## src/rtl/instruction_ram.sv

```systemverilog
// ---------------------------------------------------------------------------
// instruction_ram
//
// Purpose:
//   Stores the program bytes streamed in from the UART receiver. Bytes are
//   written through an internal write pointer, so the stream needs no
//   addressing. The stored program is played back either automatically,
//   one entry per clock (read mode), or one entry per DEBUG press (debug
//   mode).
//
// Ports:
//   clk       in   1           system clock, rising edge
//   rst       in   1           synchronous active-high reset
//   DEBUG     in   1           debounced, synchronized step button
//   MODE      in   2           0 = read, 1 = write, 2 = debug, 3 = reserved
//   address   in   DATA_WIDTH  reserved, ignored in every mode
//   data_in   in   DATA_WIDTH  byte from the UART receiver
//   data_out  out  DATA_WIDTH  selected instruction byte (combinational)
// ---------------------------------------------------------------------------
`timescale 1ns/1ps

module instruction_ram #(
  parameter int DATA_WIDTH  = 8,
  parameter int MAX_ADDRESS = 255
) (
  input  logic                  clk,
  input  logic                  rst,
  input  logic                  DEBUG,
  input  logic [1:0]            MODE,
  input  logic [DATA_WIDTH-1:0] address,
  input  logic [DATA_WIDTH-1:0] data_in,
  output logic [DATA_WIDTH-1:0] data_out
);

  localparam int DEPTH = MAX_ADDRESS + 1;
  localparam int PTR_W = (DEPTH > 1) ? $clog2(DEPTH) : 1;
  localparam int CNT_W = $clog2(DEPTH + 1);

  localparam logic [1:0] MODE_READ     = 2'd0;
  localparam logic [1:0] MODE_WRITE    = 2'd1;
  localparam logic [1:0] MODE_DEBUG    = 2'd2;

  localparam logic [DATA_WIDTH-1:0] IDLE_BYTE  = '0;
  localparam logic [DATA_WIDTH-1:0] DELIM_BYTE = DATA_WIDTH'('h24);
  localparam logic [CNT_W-1:0]      FULL_CNT   = CNT_W'(DEPTH);

  logic [DATA_WIDTH-1:0] mem [DEPTH];
  logic [CNT_W-1:0]      wr_cnt;
  logic [PTR_W-1:0]      rd_ptr;
  logic [PTR_W-1:0]      dbg_ptr;
  logic [DATA_WIDTH-1:0] prev_data;
  logic                  prev_dbg;

  logic                  wr_en;
  logic                  have_data;
  logic [CNT_W-1:0]      last_idx;
  logic                  rd_can_step;
  logic                  dbg_can_step;
  logic                  dbg_rise;

  // The address port is kept only for pin compatibility with the old block.
  logic unused_address;
  assign unused_address = ^address;

  // A byte is captured only on the cycle it first appears, so a value held
  // for many cycles is stored once; the idle and delimiter bytes only serve
  // to separate repeated instructions and are never stored.
  assign wr_en = (MODE == MODE_WRITE)
              && (data_in != prev_data)
              && (data_in != IDLE_BYTE)
              && (data_in != DELIM_BYTE)
              && (wr_cnt != FULL_CNT);

  // Both playback pointers saturate on the last stored entry; with an
  // empty memory they are pinned at zero.
  assign have_data    = (wr_cnt != '0);
  assign last_idx     = wr_cnt - CNT_W'(1);
  assign rd_can_step  = have_data && (CNT_W'(rd_ptr)  < last_idx);
  assign dbg_can_step = have_data && (CNT_W'(dbg_ptr) < last_idx);
  assign dbg_rise     = DEBUG && !prev_dbg;

  // Control state: entry count, the two playback pointers and the one-cycle
  // history used for change/edge detection. Reset wins over everything.
  always_ff @(posedge clk) begin
    if (rst) begin
      wr_cnt    <= '0;
      rd_ptr    <= '0;
      dbg_ptr   <= '0;
      prev_data <= '0;
      prev_dbg  <= 1'b0;
    end else begin
      prev_data <= data_in;
      prev_dbg  <= DEBUG;
      if (wr_en) begin
        wr_cnt <= wr_cnt + CNT_W'(1);
      end
      if ((MODE == MODE_READ) && rd_can_step) begin
        rd_ptr <= rd_ptr + PTR_W'(1);
      end
      if ((MODE == MODE_DEBUG) && dbg_rise && dbg_can_step) begin
        dbg_ptr <= dbg_ptr + PTR_W'(1);
      end
    end
  end

  // Storage array. It is deliberately not reset; only the entry count is,
  // so stale contents beyond wr_cnt are never visible.
  always_ff @(posedge clk) begin
    if (!rst && wr_en) begin
      mem[wr_cnt[PTR_W-1:0]] <= data_in;
    end
  end

  // Output select. Write mode and the reserved mode drive zero so the
  // decoder never sees half-written program bytes.
  always_comb begin
    data_out = '0;
    if (have_data) begin
      case (MODE)
        MODE_READ:  data_out = mem[rd_ptr];
        MODE_DEBUG: data_out = mem[dbg_ptr];
        default:    data_out = '0;
      endcase
    end
  end

endmodule

```

## config.mk

```make
export PLATFORM = asap7
export DESIGN_NAME = instruction_ram
export DESIGN_NICKNAME = d
export VERILOG_FILES = /design/src/rtl/instruction_ram.sv
export SDC_FILE = /design/constraint.sdc
export NUM_CORES = 2
export LEC_CHECK = 0
export BUFFER_PORTS_ARGS = -buffer_cell BUFx2_ASAP7_75t_R
export CAP_MARGIN = 0
export CORE_ASPECT_RATIO = 0.7
export CORE_MARGIN = 1
export CORE_UTILIZATION = 50
export CORNER = TC
export CTS_CLUSTER_DIAMETER = 5
export DETAILED_ROUTE_END_ITERATION = 10
export PLACE_DENSITY = 0.76
export RECOVER_POWER = 100
export SLEW_MARGIN = 20
export SYNTH_ARGS = -nofsm -noshare
export SYNTH_HDL_FRONTEND = slang
export SYNTH_SLANG_ARGS = --single-unit
```

## constraint.sdc

```tcl
# times in ps, capacitances in fF
create_clock -name clk -period 400 [get_ports clk]
set_clock_uncertainty 15 [all_clocks]
set_input_delay 40 -clock clk [delete_from_list [all_inputs] [get_ports clk]]
set_output_delay 40 -clock clk [all_outputs]
set_load 1 [all_outputs]
```

* After elaboration in Yosys (flattened, before gate mapping)
Memories as Yosys holds them, arrays and structs flattened. A register that Yosys moved wholly into a read port is not among the register bits.
Cells that the tools add are included.
** Operators by class
- Multiplexer cells :: 8
- Divide/modulo/power cells :: 0
- Reductions and logical operators :: 16
- Bitwise gates (word level) :: 0
- Add/sub/neg operators :: 4
- Shift-type cells :: 0
- Magnitude comparators :: 2
- Eq/ne operators :: 5
- Multipliers :: 0
** Operators by type and width (number)
- $mux 8 :: 5
- $lt 8x9->1 :: 2
- $add 8x1->8 const B :: 2
- $pmux 8 s2 :: 1
- $logic_and 1x1->1 :: 11
- $add 9x1->9 const B :: 1
- $ne 9x9->1 const B :: 1
- $reduce_bool 9->1 :: 1
- $sub 9x1->9 const B :: 1
- $ne 8x6->1 const B :: 1
- $ne 8x8->1 :: 1
- $reduce_bool 8->1 :: 1
- $eq 2x1->1 const B :: 1
- $eq 2x2->1 const B :: 1
- $logic_not 1->1 :: 2
- $logic_not 2->1 :: 1
- $mux 1 :: 2
** Storage, ports and cells
- Memory bits (read-only) :: 0
- RAM bits :: 2048
- Output and inout bits :: 8
- Memories kept :: 1
- Bits in latches :: 0
- Register bits :: 34
** Memory list
- mem :: depth 256, width 8, rd ports 2, clocked after memory_dff 2, wr ports 1, line 47 : logic [DATA_WIDTH-1:0] mem [DEPTH];

* Longest topological paths before layout
- Depth in word-level cells :: 8
- Mapped depth :: 13
- Gate-level depth less buffers :: 8

* Worst setup path before layout
No wires, ideal clock.
- Path type :: register to output
- Start :: register (tool-made name)
- End :: output port data_out[5]
- Path buffers :: 4
- Data required time :: 345.0 ps
- Slack :: -43.9 ps
- Data arrival time :: 388.9 ps
- Cell stages (with the launch flop) :: 11
- Cells stage by stage :: DFFHQNx1 -> BUFx3 -> BUFx2 -> BUFx2 -> BUFx2 -> OA211x2 -> OA33x2 -> AO33x2 -> OA211x2 -> OA31x2 -> AO22x1
** RTL lines
- end, declared :: line 32 : output logic [DATA_WIDTH-1:0] data_out

==> impl_metrics.toml <==
[yosys]
synth_area_leaders = "DFFHQNx1 (35%), AO21x1 (11%), OA211x2 (11%)"
synth_area_um2 = 1760
yosysSeqAreaShare_pct = 34.8
synth.net_count = 14607
ys_warn_count = 1
synth_top_area_share_pct = 34.8
yosysUniqueCellTypes = 48
synth_top_cell_by_area = "DFFHQNx1"
synthArstFlopShare_pct = 0
ys_ff_latch = 2098
synth_flop_cell = "DFFHQNx1"
synth_top_cells_by_count = "AO21x1 (2,242), DFFHQNx1 (2,098), NOR2x1 (2,034), NAND2x1 (1,937), OA211x2 (1,587)"
synth.most_common_cell = "AO21x1"
syn_inst = 14586
synth_area_per_cell_um2 = 0.121

[worst_setup_path]
crit_chain = "BUFx6f > BUFx24 > OA211x2 > OA21x2 > OA221x2 > AO21x1 > OA22x2 > AO221x1 > AO33x2 > BUFx2"
path_class = "reg2out"
slowest_stage = "DFFHQNx3"
arrival_ps = 650
timing.rr.start = "wr_cnt[1]"
startpoint_type = "register"
worstPathRequired_ps = 345
cp-end-kind = "primary output"
cp_num_buf_inv = 3
cp_slowest_stage_delay_ps = 82
cp_top_family = "compound AO/OA/AOI/OAI gates"
worstPathMaxFanout = 83

[sta]
fin_ws_ps = -305
report.final.slew_viol_count = 0
rsz0062_at_grt = "yes"
worst-slew-pin-transition_ps = 314
fmax_ghz = 1.42
finalHoldViolCount = 0
setup_viol = 2023
relSlewSlack_pct = 1.74
fin_crit_sh_pct = 176
fin_crit_ps = 705

[clock_network]
cts.sinks = 2098
clk_latency_ps = 134
numCtsBuffers = 201
cts_tree = "built"
cts_buffer_depth = 4
clk_pin_slew_ps = 15
htreeDepth = 4
cts-root-buf = "BUFx16f"

[floorplanning]
dieArea_um2 = 3760
design.core.area_um2 = 3500
ios = 29
core.rowCount = 183
die_w_um = 72.9
die_y_um = 51.6
initial_core_util_pct = 50.2

[pwr]
power.leakage_nw = 2350
peakVddDrop_mv = 5.84
power_density_nw_per_um2 = 8540
total_power_mw = 17.7

[outcome]
violations = "setup timing"
status = "finished, violations left"

[grt]
grt-ovfl-total = 0
grt_usage_pct = 18.0
grt_pass1_wl_mm = 81.6
grt_pass1_vias = 123414
grt_max_degree = 105

[placement]
port_buffers = 20
hpwl_mm = 41.2
gp_congestion = 0.677
place_inst = 15838

[route]
m4_length_mm = 15.5
drc = 0
wirelength_mm = 59.8
drt-pass1-iter-count = 6
avgViaCountPerCell = 9.18
dr_wl_m3_mm = 24.7
ant_nets = 0
drt-initial-drc-count = 4900
top_layer_used = "M6"
wl_m2_mm = 18.0
routedWlPerCell_um = 3.65
num_vias = 150491

[final_layout]
finalNetCount = 15697
syn_to_final_growth_pct = 17.5
fin_cells = 16387
layout-drive-gt1-share_pct = 37.7
diodes = 0

[worst_hold_path]
hp-class = "in2reg"
min_from = "data_in[5]"

[flow_run]
maxCapViolations = 0
cells by family after synthesis:
| kind of cell | after synthesis | synth area share [%] |
|---|---|---|
| compound gates | 5094 | 30.7 |
| simple gates | 4997 | 25.6 |
| buf+inv | 2371 | 8.61 |
| flops | 2098 | 34.8 |
| xor+xnor | 26 | 0.237 |
metal layers:
layer	vias up	GRT usage [%]
M1	52178	-
M2	79881	41.7
M3	16670	31.4
M4	1589	13.4
M5	173	2.89
M6	0	0
M7	-	0
layout make-up:
| cell class | instances | area, µm² |
|---|---|---|
| multi-input combinational | 10127 | 1010 |
| fill | 16274 | 1430 |
| timing repair inverter | 1 | 0.117 |
| sequential | 2098 | 612 |
| timing repair buffer | 2287 | 258 |
| tap | 551 | 16.1 |
| clock buffer | 242 | 97.5 |
| inverter | 960 | 42.9 |
| clock inverter | 121 | 30.0 |
metrics by stage:
step	setup WS [ps]	utilization, %	TNS (ps)	hold WS, ps	area [µm²]
2_1_floorplan	-26.3	-	-6119	32.0	1780
3_3_place_gp	-162	54.0	-1576	50.1	1890
3_5_place_dp	-160	54.0	-1927	50.0	1890
4_1_cts	-297	58.4	-4834	0.212	2040
5_1_grt	-303	59.0	-58985	16.5	2070
6_report	-305	59.0	-51937	28.4	2070
flip-flops by register name, summed over array words and instances, names as in the netlist, named ones only:
name and count:
rd_ptr 8, prev_data 8, prev_dbg 1, mem 2048
wr_cnt 9, dbg_ptr 8
worst reg2reg max path: stages, from the launching register on:
cell      delay [ps]
DFFHQNx1          54
AND4x1            31
AND3x2            25
AO32x1            41
OR2x4             43
BUFx6f            22
OR4x1             40
BUFx6f            25
BUFx3             31
BUFx6f            20
NOR2x2            16
BUFx6f            27
NOR2x1            23
AO21x1            23
timing repair:
action / CTS / global route
endpoints found under the setup margin: 834 / 1426
gates cloned: 43 / 28
hold buffers: 48 / 0
resized for setup: 285 / 268
pin swaps: 41 / 34
endpoints found under the hold margin: 552 / 0
setup buffers: 29 / 33
path summary, 6_finish.rpt:
| path | cells past startpoint | slack [ps] | endpoint |
|---|---|---|---|
| setup / recovery | 10 | -305 | data_out[6] |
| hold / removal | 8 | 28 | prev_data[5] |
| setup reg to reg | 13 | -49 | mem[155][1] |
| hold reg to reg | 1 | 47 | register |
report_power, final:
group | internal, mW | leakage, nW | switching [mW]
Sequential | 6.52 | 459 | 0.254
Combinational | 0.982 | 1710 | 0.861
Clock | 5.79 | 182 | 3.25
Total | 13.3 | 2350 | 4.36
cells in the final DEF, fill, tap and decap left out, drive strengths merged, types with 122 or more instances in the layout:
cell    synthesis  layout
INV           960    1016
OR4           226     226
OA211        1587    1587
DFFHQN       2098    2098
OR2           251     260
OA33          122     122
NAND2        1937    1937
BUF          1411    2529
AND2          190     190
OA21          635     635
NOR2         2191    2192
AO21         2242    2242
Power figures use the tool's default switching activity.
